`src/rtl/id_ex_stage.sv`:
```
// ID/EX pipeline register with MEM/WB operand forwarding and a one-cycle load-use interlock.
// Drives the ALU operand and opcode inputs combinationally from the registered EX state.
module id_ex_stage #(
  parameter int XLEN = 32,
  parameter int REGW = 5
) (
  input  logic            clk,
  input  logic            rst,
  input  logic            id_valid,
  input  logic [XLEN-1:0] id_pc,
  input  logic [XLEN-1:0] id_rs1_data,
  input  logic [XLEN-1:0] id_rs2_data,
  input  logic [XLEN-1:0] id_imm,
  input  logic [REGW-1:0] id_rs1,
  input  logic [REGW-1:0] id_rs2,
  input  logic            id_use_rs1,
  input  logic            id_use_rs2,
  input  logic [REGW-1:0] id_rd,
  input  logic [5:0]      id_aluc,
  input  logic            id_src_imm,
  input  logic            id_src_pc,
  input  logic            id_reg_we,
  input  logic            id_mem_re,
  input  logic            id_mem_we,
  input  logic            flush,
  input  logic [REGW-1:0] mem_rd,
  input  logic            mem_reg_we,
  input  logic [XLEN-1:0] mem_result,
  input  logic [REGW-1:0] wb_rd,
  input  logic            wb_reg_we,
  input  logic [XLEN-1:0] wb_result,
  output logic            stall,
  output logic [XLEN-1:0] alu_a,
  output logic [XLEN-1:0] alu_b,
  output logic [5:0]      alu_aluc,
  output logic            ex_valid,
  output logic [REGW-1:0] ex_rd,
  output logic            ex_reg_we,
  output logic            ex_mem_re,
  output logic            ex_mem_we,
  output logic [XLEN-1:0] ex_store_data
);

  localparam logic [5:0] ALUC_ADD = 6'b000000;

  logic            vld_p0;
  logic [XLEN-1:0] pc_p0;
  logic [XLEN-1:0] rs1_data_p0;
  logic [XLEN-1:0] rs2_data_p0;
  logic [XLEN-1:0] imm_p0;
  logic [REGW-1:0] rs1_p0;
  logic [REGW-1:0] rs2_p0;
  logic [REGW-1:0] rd_p0;
  logic [5:0]      aluc_p0;
  logic            src_imm_p0;
  logic            src_pc_p0;
  logic            reg_we_p0;
  logic            mem_re_p0;
  logic            mem_we_p0;

  logic            hit_rs1;
  logic            hit_rs2;
  logic            squash;
  logic [XLEN-1:0] fwd_rs1;
  logic [XLEN-1:0] fwd_rs2;

  // MEM is the younger producer, so it wins over WB; x0 is never a forwarding target.
  function automatic logic [XLEN-1:0] fwd_sel(
    input logic [REGW-1:0] src,
    input logic [XLEN-1:0] reg_val,
    input logic [REGW-1:0] m_rd,
    input logic            m_we,
    input logic [XLEN-1:0] m_val,
    input logic [REGW-1:0] w_rd,
    input logic            w_we,
    input logic [XLEN-1:0] w_val
  );
    logic [XLEN-1:0] sel;
    sel = reg_val;
    if (m_we && (m_rd != '0) && (m_rd == src)) begin
      sel = m_val;
    end else if (w_we && (w_rd != '0) && (w_rd == src)) begin
      sel = w_val;
    end
    return sel;
  endfunction

  // A load in EX cannot supply its data until after MEM, so a dependent ID op waits one cycle.
  always_comb begin
    hit_rs1 = id_use_rs1 && (id_rs1 == rd_p0);
    hit_rs2 = id_use_rs2 && (id_rs2 == rd_p0);
    stall   = id_valid && vld_p0 && mem_re_p0 && (rd_p0 != '0) && (hit_rs1 || hit_rs2);
  end

  assign squash = rst || flush || stall;

  // ---- ID -> EX boundary ----
  always_ff @(posedge clk) begin
    if (squash) begin
      vld_p0      <= 1'b0;
      pc_p0       <= '0;
      rs1_data_p0 <= '0;
      rs2_data_p0 <= '0;
      imm_p0      <= '0;
      rs1_p0      <= '0;
      rs2_p0      <= '0;
      rd_p0       <= '0;
      aluc_p0     <= ALUC_ADD;
      src_imm_p0  <= 1'b0;
      src_pc_p0   <= 1'b0;
      reg_we_p0   <= 1'b0;
      mem_re_p0   <= 1'b0;
      mem_we_p0   <= 1'b0;
    end else begin
      vld_p0      <= id_valid;
      pc_p0       <= id_pc;
      rs1_data_p0 <= id_rs1_data;
      rs2_data_p0 <= id_rs2_data;
      imm_p0      <= id_imm;
      rs1_p0      <= id_rs1;
      rs2_p0      <= id_rs2;
      rd_p0       <= id_rd;
      aluc_p0     <= id_aluc;
      src_imm_p0  <= id_src_imm;
      src_pc_p0   <= id_src_pc;
      reg_we_p0   <= id_reg_we;
      mem_re_p0   <= id_mem_re;
      mem_we_p0   <= id_mem_we;
    end
  end

  always_comb begin
    fwd_rs1 = fwd_sel(rs1_p0, rs1_data_p0, mem_rd, mem_reg_we, mem_result,
                      wb_rd, wb_reg_we, wb_result);
    fwd_rs2 = fwd_sel(rs2_p0, rs2_data_p0, mem_rd, mem_reg_we, mem_result,
                      wb_rd, wb_reg_we, wb_result);
  end

  assign alu_a         = src_pc_p0  ? pc_p0  : fwd_rs1;
  assign alu_b         = src_imm_p0 ? imm_p0 : fwd_rs2;
  assign alu_aluc      = aluc_p0;
  assign ex_store_data = fwd_rs2;
  assign ex_valid      = vld_p0;
  assign ex_rd         = rd_p0;
  assign ex_reg_we     = reg_we_p0;
  assign ex_mem_re     = mem_re_p0;
  assign ex_mem_we     = mem_we_p0;

endmodule

```
`config.mk`:
```
export PLATFORM = asap7
export DESIGN_NAME = id_ex_stage
export DESIGN_NICKNAME = d
export VERILOG_FILES = /design/src/rtl/id_ex_stage.sv
export SDC_FILE = /design/constraint.sdc
export NUM_CORES = 1
export LEC_CHECK = 0
export BUFFER_PORTS_ARGS = -buffer_cell BUFx2_ASAP7_75t_R
export CORE_MARGIN = 1
export CORE_UTILIZATION = 51
export CORNER = TC
export DETAILED_ROUTE_END_ITERATION = 10
export GPL_ROUTABILITY_DRIVEN = 1
export PLACE_DENSITY_LB_ADDON = 0.1
export SETUP_SLACK_MARGIN = 5.0
export SYNTH_ARGS = -nofsm -noshare
export SYNTH_HDL_FRONTEND = slang
export SYNTH_SLANG_ARGS = --single-unit
```
`constraint.sdc`:
```
# times in ps, capacitances in fF
create_clock -name clk -period 370 [get_ports clk]
set_input_delay 55.5 -clock clk [delete_from_list [all_inputs] [get_ports clk]]
set_output_delay 55.5 -clock clk [all_outputs]
set_load 1 [all_outputs]
```
Word level (Yosys, flattened, before mapping)
Index checks and enable logic that the tools add are counted.
{ "op_classes": {"n_addsub": 0, "n_mul": 0, "n_div": 0, "order_cmp": 0, "eq_ne": 6, "n_shift": 0, "mux": 6, "n_bitwise": 0, "n_reduce_logical": 18} }
{ "op_table": {"columns": ["cell", "count"], "rows": [
  ["$mux 32", 6],
  ["$eq 5x5->1", 6],
  ["$reduce_bool 5->1", 3],
  ["$logic_and 1x1->1", 12],
  ["$logic_or 1x1->1", 3]
]} }
{ "word_totals": {"register_bits": 155, "latchBits": 0, "mem_bits_rw": 0, "rom_bits": 0, "in_bits": 236, "output_inout_bits": 112, "elab_cells": 44, "mem_count": 0} }

Logic depth before layout (Yosys ltp)
Gate-level depths: netlist (run 1).
{ "depth": {"word_depth": 6, "depth_mapped": 7, "ltp_nobuf": 5} }

Least setup slack after synthesis (run 1)
No wires, ideal clock.
{ "synth_path": {"path_kind": "register -> output", "start": "reg rs2_p0[3]", "end": "out alu_b[10]", "arrival_time_ps": 272.2, "required_time_ps": 314.5, "path_slack_ps": 42.3, "path_stages_with_launch": 7, "n_path_buf": 1, "path_cell_list": "DFFHQNx1 > XNOR2x2 > OR5x2 > BUFx4f > OA21x2 > OA31x2 > AO21x2"} }
{ "synth_via": {"elab_chain_cells": 5, "elab_cells_between_ends": 7, "cone_classes": "eq/ne (2); mux (3); reduce/logical (2)"} }
{ "synth_rtl": {"columns": ["item", "line_no", "rtl"], "rows": [
  ["start: declaration", "52", "logic [REGW-1:0] rs2_p0;"],
  ["start signal: assignment", "121", "rs2_p0 <= id_rs2;"],
  ["$eq 5x5->1", "82", "end else if (w_we && (w_rd != '0) && (w_rd == src)) begin"],
  ["$logic_and 1x1->1", "82", null],
  ["$mux 32", "82", null],
  ["$mux 32 *", "80", "if (m_we && (m_rd != '0) && (m_rd == src)) begin"],
  ["via ex_store_data[10]", "41", "output logic [XLEN-1:0] ex_store_data"],
  ["$mux 32 *", "140", "assign alu_b = src_imm_p0 ? imm_p0 : fwd_rs2;"],
  ["end: declaration", "34", "output logic [XLEN-1:0] alu_b,"]
]} }
Mark *: on every way through the listed nets, which the timed path passes. The rest lies on a longest branch.

Worst setup path after layout (run 1)
{ "layout_path": {"start": "reg rs2_p0[4]", "end": "out alu_b[28]"} }
{ "layout_via": {"elab_chain_cells": 5, "elab_cells_between_ends": 7, "cone_classes": "eq/ne (2); mux (3); reduce/logical (2)"} }
{ "layout_rtl": {"columns": ["item", "line_no"], "rows": [
  ["$eq 5x5->1", "82"],
  ["$logic_and 1x1->1", "82"],
  ["$mux 32", "82"],
  ["$mux 32 *", "80"],
  ["$mux 32 *", "140"]
]} }
Mark *: on every way between the ends. The rest lies on a longest branch, timed or not.

==> run summary, run 1 <==
* **Post-Syn Area** 115 sq um
* **Critical Path RT** 315 ps
* **post-route design area** 165 sq um
* **internal portion of total power** 1.02 mW
* **largest net degree at the start of global routing** 100
* **top-area cell type share of the netlist area** 39.4%
* **CP delay by family, top** simple AND/OR/NAND/NOR gates
* **synthesized net count** 1108
* **overall via count from detail_route** 10095
* **worst clock skew** 7.97 ps
* **number of DRC violations after detailed routing** 0
* **predominant post-synthesis flop cell** DFFHQNx1_ASAP7_75t_R
* **final core occ** 74.3%
* **DIE WIDTH** 17.0 um
* **antenna diode count** 0
* **worst hold-check path type** primary input to flip-flop
* **overall routing resource usage** 13.9%
* **CTS buffer count** 17
* **maximum count of clock buffers along a single path** 2
* **weighted congestion at the end of routability-driven global placement** 0.566
* **I/O Buffers** 347
* **share of post-route cells with drive strength above 1** 68.1%
* **via/cell ratio** 6.69
* **post-detailed-route wirelength per cell** 2.24 um
* **Synth cell types** 31
* **initial core utilization** 51.6%
* **Total Power** 1.34 mW
* **standard cell with the maximum stage delay on the critical path** DFFHQNx1_ASAP7_75t_R
* **sequential share of power** 39.2%
* **number of buffer and inverter instances along the worst setup path** 3
* **sequential cell area fraction in the yosys report** 39.4%
* **Leak** 167 nW
* **Peak VDD IR** 0.00403 V
* **most common cell in the netlist** AND2x2_ASAP7_75t_R
* **aggregate global routing overflow** 0
* **switching share of power** 23.8%
* **crit path capture type** output pin
* **Peak Freq** 2200 MHz
* **via count of the first global-routing pass** 9623
* **total of flip-flops plus latches after synthesis** 155
* **Yosys warning total** 1
* **final setup margin** -84.2 ps
* **DP Area** 141 sq um
* **worst-path maximum fanout** 10
* **sum of negative setup slack** -6039 ps
* **run status** finished with violations
* **CTS tree** built
* **Async SR Flop Fraction** 0%
* **area of the placeable core** 222 sq um
* **worst skew pair latency** 86 ps
* **NetSw** 0.318 mW
* **placement row count** 55
* **number of design-rule violations left by the first detailed-router iteration** 153
* **Power Dens Cells** 8110 nW/um^2
* **synth top area cells** DFFHQNx1_ASAP7_75t_R 39%, AND2x2_ASAP7_75t_R 15%, OA31x2_ASAP7_75t_R 6.1%
* **violated checks** negative setup slack
* **area leader, netlist** DFFHQNx1_ASAP7_75t_R
* **Worst path most repeated cell** BUFx3_ASAP7_75t_R
* **Die Footprint** 289 sq um
* **worst-case headroom to the max-slew limit** 57.6%
* **DRT Wirelength** 3.38 mm
* **Max Transition Viols Final** 0
* **cell count after synthesis** 872
* **path type of the worst setup path** flip-flop to output pin
* **Num Clock Sinks** 155
* **commonest cells in the netlist** 191 x AND2x2_ASAP7_75t_R, 155 x DFFHQNx1_ASAP7_75t_R, 84 x INVx1_ASAP7_75t_R
* **final setup violating endpoints** 96
* **reported max-cap violation count** 0
* **first drt pass iteration count** 4
* **pin slew with the least headroom to its limit** 136 ps
* **startpoint type of the worst setup path** flip-flop
* **antenna violation net count after detailed routing** 0
* **share of the clock period used by the worst path after layout** 123%
* **Root Driver** BUFx4_ASAP7_75t_R
* **Final Hold Viols** 0
* **H-tree levels** 4
* **number of top-level design ports** 348
* **crit path DAT** 399 ps
* **post-route minimum period** 454 ps
* **clock transition time at the flip-flop clock pins of the worst setup and hold paths** 20 ps
* **combinational fraction of design power** 19.3%
* **nets@finish** 1624
* **Syn Area/Cell** 0.131 sq um
* **critical path cell sequence** BUFx3, XOR2x2, AND4x2, BUFx6f, AND3x1, OA31x2, AO21x2, BUFx3
* **die height** 17.0 um
* **HPWL after DPL** 2.29 mm
* **layout overhead on the synthesized area** 43.9%
* **unrepaired setup endpoints after global routing** true
* **highest cell delay on the worst timing path** 67 ps
* **portion of total power attributed to the clock network** 41.5%
* **global-route wire length before repair** 4.95 mm
placed cells by master, fill, tap and decap left out, types with 3 or more instances in the layout:
master,synthesis,layout
BUFx24_ASAP7_75t_R,0,5
AND3x1_ASAP7_75t_R,34,30
AO21x2_ASAP7_75t_R,30,30
AND2x2_ASAP7_75t_R,191,190
AND3x4_ASAP7_75t_R,0,4
BUFx3_ASAP7_75t_R,0,108
BUFx4f_ASAP7_75t_R,5,3
XOR2x2_ASAP7_75t_R,19,19
NOR2x1_ASAP7_75t_R,65,64
XNOR2x1_ASAP7_75t_R,5,5
XNOR2x2_ASAP7_75t_R,7,7
DFFHQNx1_ASAP7_75t_R,155,153
OA21x2_ASAP7_75t_R,65,65
OA31x2_ASAP7_75t_R,32,32
BUFx10_ASAP7_75t_R,0,17
AO221x1_ASAP7_75t_R,32,32
BUFx6f_ASAP7_75t_R,1,30
INVx1_ASAP7_75t_R,84,84
OR3x1_ASAP7_75t_R,32,32
AO21x1_ASAP7_75t_R,34,34
BUFx2_ASAP7_75t_R,58,425
worst register-to-register path, stage delays in order (launching register included):
cell and delay, ps:
DFFHQNx1_ASAP7_75t_R 68, XOR2x2_ASAP7_75t_R 41, AND4x1_ASAP7_75t_R 30, AO22x1_ASAP7_75t_R 26, AOI211x1_ASAP7_75t_R 25, BUFx10_ASAP7_75t_R 45, AND2x2_ASAP7_75t_R 83
repair_timing:
action / CTS / global route
gates resized for setup: 137 / 9
setup endpoints to repair: 96 / 96
cloned: 11 / 2
hold endpoints to repair: 155 / 13
setup buffers: 7 / 2
hold buffers: 155 / 13
pin swaps: 7 / 34
area by class of cell:
type                       count  area (sq um)
inverter                      84          3.67
clock buffer                  25          5.86
multi-input combinational    566          60.9
timing repair buffer         564          45.1
sequential                   155          45.2
clock inverter                 6          1.04
tap                          110          3.21
fill                        1063          57.2
power by group through the flow:
stage / combinational, mW / clock [mW] / sequential [mW]
floorplan: 0.126 / 0 / 0.539
global placement: 0.209 / 0 / 0.540
detailed placement: 0.210 / 0 / 0.541
CTS: 0.253 / 0.558 / 0.524
global route: 0.268 / 0.573 / 0.524
finish: 0.258 / 0.555 / 0.524
stage by stage:
stage	hold WS (ps)	instances	setup WS, ps
after floorplan	62.5	872	42.3
after CTS	1.78	1494	-79.3
after global placement	75.6	1290	4.06
final	4.47	1510	-84.2
after detailed placement	75.7	1290	1.30
after global routing	0.185	1510	-93.8
routing by layer:
layer	track usage, %	wire length [um]
M2	29.3	1130
M3	27.0	1540
M4	6.16	476
M5	5.80	239
M6	0	0
M7	0	0
kinds of logic (layout without fill, tap and decap cells):
family,Yosys count,after routing,share of synthesized area (%)
AND/OR/NAND/NOR,338,338,26.2
AO/OA/AOI/OAI,197,197,21.8
XOR/XNOR,31,31,4.40
buffers and inverters,151,679,8.22
flip-flops,155,155,39.4
flip-flops by register name, summed over array words and instances, names as in the netlist:
signal,count
rs1_data_p0,32
ex_reg_we,1
rs1_p0,5
src_pc_p0,1
ex_mem_we,1
pc_p0,32
ex_valid,1
alu_aluc,6
ex_mem_re,1
rs2_data_p0,32
src_imm_p0,1
ex_rd,5
rs2_p0,5
imm_p0,32
worst paths after layout:
| kind | from | endpoint | slack [ps] | cells past startpoint |
|---|---|---|---|---|
| hold / removal | id_rs1_data[5] | rs1_data_p0[5]$_SDFF_PP0_ | 4 | 3 |
| setup / recovery | rs2_p0[4]$_SDFF_PP0_ | alu_b[28] | -84 | 8 |
| hold reg to reg | ex_mem_re$_SDFF_PP0_ | src_imm_p0$_SDFF_PP0_ | 161 | 5 |
| setup reg to reg | ex_rd[2]$_SDFF_PP0_ | rs2_data_p0[18]$_SDFF_PP0_ | 41 | 6 |
Note: power is estimated with default switching activity, not from simulation.
==> run 2: changes to the inputs <==
--- a/config.mk
+++ b/config.mk
@@ -11,7 +11,7 @@
 export CORNER = TC
 export DETAILED_ROUTE_END_ITERATION = 10
 export GPL_ROUTABILITY_DRIVEN = 1
-export PLACE_DENSITY_LB_ADDON = 0.1
+export PLACE_DENSITY = 0.83
 export SETUP_SLACK_MARGIN = 5.0
 export SYNTH_ARGS = -nofsm -noshare
 export SYNTH_HDL_FRONTEND = slang
==> run 2 against run 1 <==
Compared with the run above: the run still ends with negative setup slack unresolved; largest cell class unchanged; critical endpoint is now alu_b[13]; die area unchanged; largest power group unchanged; critical path depth unchanged; core utilization increased by 0.059 points; sequential power about the same.
==> run summary, run 2 (synthesized netlist as in run 1, its figures left out) <==
* **die height** 17.0 um, unchanged
* **antenna violation net count after detailed routing** 0, unchanged
* **standard cell with the maximum stage delay on the critical path** DFFHQNx1_ASAP7_75t_R
* **Die Footprint** 289 sq um, unchanged
* **share of post-route cells with drive strength above 1** 67.7%, -0.35 points
* **worst clock skew** 7.39 ps, -0.585 ps
* **Max Transition Viols Final** 0, unchanged
* **DRT Wirelength** 3.51 mm, +3.7%
* **most common cell after layout, fill and taps aside** BUFx2_ASAP7_75t_R
* **worst hold-check path type** primary input to flip-flop
* **reported max-cap violation count** 0, unchanged
* **Critical Path RT** 315 ps, about the same
* **number of DRC violations after detailed routing** 0, unchanged
* **Final Hold Viols** 0, unchanged
* **HPWL after DPL** 2.36 mm, +3.1%
* **combined flip-flop and latch cell area** 45.2 sq um, unchanged
* **CTS tree** built
* **number of cell instances on the worst register-to-register path** 6, unchanged
* **number of buffer and inverter instances along the worst setup path** 3, unchanged
* **number of design-rule violations left by the first detailed-router iteration** 170, +11%
* **worst-case headroom to the max-slew limit** 50.4%, -7.3 points
* **Num Clock Sinks** 155, unchanged
* **post-detailed-route wirelength per cell** 2.34 um, +4.6%
* **leading cell types in the layout, fill and taps excluded** 408 x BUFx2_ASAP7_75t_R, 190 x AND2x2_ASAP7_75t_R, 153 x DFFHQNx1_ASAP7_75t_R
* **highest cell delay on the worst timing path** 67 ps, about the same
* **# fillers** 939, -12%
* **via/cell ratio** 6.77, +1.3%
* **post-route design area** 165 sq um, about the same
* **global-route wire length before repair** 5.16 mm, +4.2%
* **worst-path maximum fanout** 32, +22
* **path type of the worst setup path** flip-flop to output pin
* **DP Area** 141 sq um, +0.12%
* **Peak Freq** 2220 MHz, +0.68%
* **sum of negative setup slack** -5853 ps, +187 ps
* **Critical Path Stages** 8, unchanged
* **violated checks** negative setup slack
* **area of the placeable core** 222 sq um, unchanged
* **number of top-level design ports** 348, unchanged
* **worst skew pair latency** 86 ps, about the same
* **placement row count** 55, unchanged
* **run status** finished with violations
* **DIE WIDTH** 17.0 um, unchanged
* **post-route minimum period** 451 ps, -3.05 ps
* **CP delay by family, top** buffers and inverters
* **weighted congestion at the end of routability-driven global placement** 0.575, +1.6%
* **critical path cell sequence** BUFx3, XOR2x2, AND4x1, BUFx10, AND3x1, OA31x2, AO21x2, BUFx3
* **pre-CTS setup slack** 4.27 ps, +2.97 ps
* **final core occ** 74.3%, about the same
* **clock transition time at the flip-flop clock pins of the worst setup and hold paths** 20 ps, about the same
* **timing startpoint of the critical path** rs2_p0[0]$_SDFF_PP0_
* **final setup violating endpoints** 96, unchanged
* **first drt pass iteration count** 4, unchanged
* **post-route worst hold slack** 5.07 ps, +0.602 ps
* **crit path capture type** output pin
* **largest net degree at the start of global routing** 82, -18%
* **Peak VDD IR** 0.00487 V, +21%
* **crit path DAT** 396 ps, -3 ps
* **unrepaired setup endpoints after global routing** true
* **via count of the first global-routing pass** 9974, +3.6%
* **aggregate global routing overflow** 0, unchanged
* **nets@finish** 1612, -0.74%
* **last element of the critical path** alu_b[13]
* **initial core utilization** 51.6%, unchanged
* **pin slew with the least headroom to its limit** 159 ps, +23.2 ps
* **overall routing resource usage** 14.4%, +0.56 points
* **layout overhead on the synthesized area** 44.0%, about the same
* **CTS buffer count** 17, unchanged
* **I/O Buffers** 347, unchanged
* **multi-input gate area in the final layout** 60.9 sq um, about the same
* **worst r2r dst** rs1_data_p0[18]$_SDFF_PP0_
* **overall via count from detail_route** 10141, +0.46%
* **antenna diode count** 0, unchanged
* **startpoint type of the worst setup path** flip-flop
* **maximum count of clock buffers along a single path** 2, unchanged
* **share of the clock period used by the worst path after layout** 122%, -0.82 points
* **Leak** 169 nW, +1.0%
* **Reg2Reg Setup Slack** 36 ps, -6 ps
* **H-tree levels** 4, unchanged
* **Worst path most repeated cell** BUFx3_ASAP7_75t_R
* **reg-to-reg startpoint** ex_rd[2]$_SDFF_PP0_
* **Power Dens Cells** 8160 nW/um^2, +0.67%
* **final setup margin** -81.1 ps, +3.05 ps
* **Root Driver** BUFx4_ASAP7_75t_R
## run 2: changes by cell type in the layout (fill, tap and decap cells not counted), sizes merged
cell and change:
CKINVDC +1, INV +1, BUF -14
## run 2: layout make-up
class / count / area share [%]
multi-input combinational: 566 / 36.9
sequential: 155 / 27.4
timing repair buffer: 552 / 27.2
clock buffer: 23 / 3.44
inverter: 84 / 2.23
tap: 110 / 1.94
clock inverter: 8 / 0.936
## run 2: stage by stage
stage	instances	power [mW]
finish	1498	1.35
global route	1498	1.37
CTS	1492	1.34
detailed placement	1290	0.751
global placement	1290	0.749
floorplan	872	0.665
## run 2: worst min path at each step
stage / startpoint / end / slack (ps) / cells past startpoint
2_1_floorplan: id_aluc[0] / alu_aluc[0]$_SDFF_PP0_ / 63 / 1
3_3_place_gp: id_src_pc / src_pc_p0$_SDFF_PP0_ / 76 / 2
3_5_place_dp: id_src_imm / src_imm_p0$_SDFF_PP0_ / 76 / 2
4_1_cts: id_src_imm / src_imm_p0$_SDFF_PP0_ / 2 / 3
5_1_grt: id_pc[5] / pc_p0[5]$_SDFF_PP0_ / 0.6 / 3
6_report: id_aluc[1] / alu_aluc[1]$_SDFF_PP0_ / 5 / 3
## run 2: repair_timing
| item | CTS | global route |
|---|---|---|
| setup buffers | 8 | 5 |
| pin swaps | 58 | 41 |
| hold buffers | 155 | 0 |
| endpoints found under the hold margin | 155 | 0 |
| setup endpoints to repair | 96 | 96 |
| gates cloned | 8 | 2 |
| gates resized for setup | 121 | 22 |
## run 2: worst min-delay path, stage by stage
cell and delay [ps]:
BUFx2_ASAP7_75t_R 15, BUFx2_ASAP7_75t_R 17, AND2x2_ASAP7_75t_R 19
## run 2: where the power goes
group	internal, mW	switching, mW	total (mW)
registers	0.514	0.00974	0.524
logic	0.158	0.101	0.259
clock network	0.343	0.221	0.564
total	1.02	0.331	1.35
## run 2: routing by layer
metal / vias up / global-route usage (%) / routed length [um]
M6: 0 / 0 / 0
M4: 234 / 6.45 / 518
M3: 934 / 28.9 / 1640
M1: 3868 / - / -
M2: 5105 / 29.7 / 1120
M5: 0 / 5.61 / 234
M7: - / 0 / 0
==> run 3: changes to the inputs <==
--- a/config.mk
+++ b/config.mk
@@ -7,11 +7,11 @@
 export LEC_CHECK = 0
 export BUFFER_PORTS_ARGS = -buffer_cell BUFx2_ASAP7_75t_R
 export CORE_MARGIN = 1
-export CORE_UTILIZATION = 51
+export CORE_UTILIZATION = 46
 export CORNER = TC
 export DETAILED_ROUTE_END_ITERATION = 10
 export GPL_ROUTABILITY_DRIVEN = 1
-export PLACE_DENSITY = 0.83
+export PLACE_DENSITY = 0.79
 export SETUP_SLACK_MARGIN = 5.0
 export SYNTH_ARGS = -nofsm -noshare
 export SYNTH_HDL_FRONTEND = slang
==> constraint.sdc (replaced) <==
# times in ps, capacitances in fF
create_clock -name clk -period 380 [get_ports clk]
set_input_delay 57 -clock clk [delete_from_list [all_inputs] [get_ports clk]]
set_output_delay 57 -clock clk [all_outputs]
set_load 1 [all_outputs]
==> run 3 against run 2 <==
Compared with the run above: the flow still finishes with violations (negative setup slack); largest power group is now registers; sequential share of layout area up 0.53 points; non-clock buffer count down 13; clock skew down 2.0 ps; via count down 2.6%; routed wire length down 4.0%; first-iteration DRC count up 23%; critical endpoint is now alu_b[25]; core utilization down 8.5 points; cell area down 1.9%; sequential power down 2%; critical path depth down 1.
==> run summary, run 3 (synthesized netlist as in run 1, its figures left out) <==
* **worst clock skew** 5.40 ps, -1.99 ps
* **Hold EP** rs1_data_p0[16]$_SDFF_PP0_
* **Power Dens Cells** 7670 nW/um^2, -6.0%
* **worst-path maximum fanout** 10, -69%
* **post-detailed-route wirelength per cell** 2.26 um, -3.5%
* **clock transition time at the flip-flop clock pins of the worst setup and hold paths** 18 ps, -2 ps
* **pre-CTS setup slack** 7.85 ps, +3.58 ps
* **Num Clock Sinks** 155, unchanged
* **global-route wire length before repair** 5.05 mm, -2.1%
* **maximum count of clock buffers along a single path** 2, unchanged
* **worst hold path cell count** 3, unchanged
* **number of DRC violations after detailed routing** 0, unchanged
* **startpoint type of the worst setup path** flip-flop
* **DP Area** 141 sq um, -0.23%
* **share of the clock period used by the worst path after layout** 119%
* **violated checks** negative setup slack
* **area of the placeable core** 246 sq um, +11%
* **number of top-level design ports** 348, unchanged
* **sum of negative setup slack** -4598 ps, +1254 ps
* **Final Hold Viols** 0, unchanged
* **die height** 17.8 um, +4.7%
* **via count of the first global-routing pass** 9466, -5.1%
* **unrepaired setup endpoints after global routing** true
* **Max Transition Viols Final** 0, unchanged
* **aggregate global routing overflow** 0, unchanged
* **HPWL after DPL** 2.40 mm, +1.6%
* **via/cell ratio** 6.62, -2.2%
* **Die Footprint** 316 sq um, +9.6%
* **DRT Wirelength** 3.37 mm, -4.0%
* **most common cell after layout, fill and taps aside** BUFx2_ASAP7_75t_R
* **worst hold-check path type** primary input to flip-flop
* **weighted congestion at the end of routability-driven global placement** 0.562, -2.2%
* **reported max-cap violation count** 0, unchanged
* **CTS tree** built
* **largest net degree at the start of global routing** 125, +52%
* **post-route minimum period** 451 ps
* **worst skew pair latency** 84 ps, -2 ps
* **antenna violation net count after detailed routing** 0, unchanged
* **placement row count** 58, +5.5%
* **startpoint of the tightest hold check path** id_rs1_data[16]
* **Peak Freq** 2220 MHz
* **# fillers** 1140, +21%
* **DIE WIDTH** 17.8 um, +4.7%
* **layout overhead on the synthesized area** 41.2%
* **crit path DAT** 394 ps, -2 ps
* **worst r2r dst** rs1_data_p0[24]$_SDFF_PP0_
* **post-route design area** 162 sq um, -1.9%
* **nets@finish** 1599, -0.81%
* **number of design-rule violations left by the first detailed-router iteration** 209, +23%
* **Root Driver** BUFx4_ASAP7_75t_R
* **Peak VDD IR** 0.00348 V, -29%
* **H-tree levels** 4, unchanged
* **Reg2Reg Setup Slack** 22 ps, -13 ps
* **pin slew with the least headroom to its limit** 191 ps, +32.4 ps
* **CTS buffer count** 17, unchanged
* **Total Power** 1.24 mW, -7.8%
* **number of placed cells counting well taps** 1295, +0.39%
* **reg-to-reg startpoint** ex_rd[2]$_SDFF_PP0_
* **Leak** 162 nW, -4.1%
* **final setup violating endpoints** 96, unchanged
* **overall routing resource usage** 12.6%, -1.8 points
* **worst-case headroom to the max-slew limit** 40.2%, -10 points
* **initial core utilization** 46.6%, -5.0 points
* **Cell Count, Final, Fillers Out** 1491, -0.47%
* **final setup margin** -70.6 ps, +10.5 ps
* **I/O Buffers** 347, unchanged
* **path type of the worst setup path** flip-flop to output pin
* **number of cell instances on the worst register-to-register path** 6, unchanged
* **Critical Path RT** 323 ps, +9 ps
* **share of post-route cells with drive strength above 1** 67.3%, -0.45 points
* **run status** finished with violations
* **overall via count from detail_route** 9874, -2.6%
* **antenna diode count** 0, unchanged
* **crit path capture type** output pin
* **first drt pass iteration count** 4, unchanged
* **leading cell types in the layout, fill and taps excluded** 425 x BUFx2_ASAP7_75t_R, 190 x AND2x2_ASAP7_75t_R, 153 x DFFHQNx1_ASAP7_75t_R
==> run 3: how the worst max path moves through the flow <==
stage	startpoint	end	slack (ps)	cells past startpoint
finish	rs2_p0[0]$_SDFF_PP0_	alu_b[25]	-71	7
global route	rs2_p0[0]$_SDFF_PP0_	alu_b[14]	-82	7
CTS	rs2_p0[2]$_SDFF_PP0_	alu_b[30]	-71	7
detailed placement	wb_rd[4]	alu_a[31]	8	7
global placement	wb_rd[4]	alu_a[31]	11	7
floorplan	rs2_p0[3]$_SDFF_PP0_	alu_b[10]	51	6
==> run 3: critical path, stage by stage, from the launching register on <==
cell	delay, ps
DFFHQNx1_ASAP7_75t_R	66
XNOR2x1_ASAP7_75t_R	29
OR5x2_ASAP7_75t_R	71
BUFx6f_ASAP7_75t_R	31
OR3x1_ASAP7_75t_R	34
OA31x2_ASAP7_75t_R	30
AO21x2_ASAP7_75t_R	24
BUFx3_ASAP7_75t_R	18
==> run 3: through the flow <==
| stage | util (%) | hold WS [ps] |
|---|---|---|
| global placement | 57.2 | 77.3 |
| CTS | 65.7 | 5.09 |
| floorplan | - | 64.0 |
| finish | 65.8 | 7.51 |
| detailed placement | 57.2 | 77.4 |
| global route | 65.8 | 1.61 |
==> run 3: routing by layer <==
layer	wire [um]	global-route usage (%)
M2	1100	25.9
M3	1590	25.7
M4	488	5.74
M5	187	4.64
M6	0	0
M7	0	0
==> run 3: timing repair <==
| action | in CTS | in global routing |
|---|---|---|
| endpoints found under the setup margin | 96 | 96 |
| setup buffers | 4 | 0 |
| cloned | 5 | 1 |
| resized for setup | 113 | 7 |
| endpoints found under the hold margin | 155 | 0 |
| hold buffers | 155 | 0 |
| pin swaps | 18 | 9 |
==> run 3: final cells by class <==
| cell class | count | area [sq um] | share of cell area (%) |
|---|---|---|---|
| Sequential cell | 155 | 45.2 | 27.9 |
| Clock inverter | 7 | 1.37 | 0.846 |
| Clock buffer | 24 | 4.96 | 3.06 |
| Tap cell | 116 | 3.38 | 2.09 |
| Inverter | 84 | 3.67 | 2.27 |
| Multi-Input combinational cell | 566 | 60.5 | 37.3 |
| Timing Repair Buffer | 539 | 42.8 | 26.5 |
==> run 3: power breakdown <==
| group | internal (mW) | switching (mW) |
|---|---|---|
| combinational | 0.149 | 0.0948 |
| clock | 0.282 | 0.205 |
| sequential | 0.501 | 0.00940 |
| total | 0.932 | 0.309 |
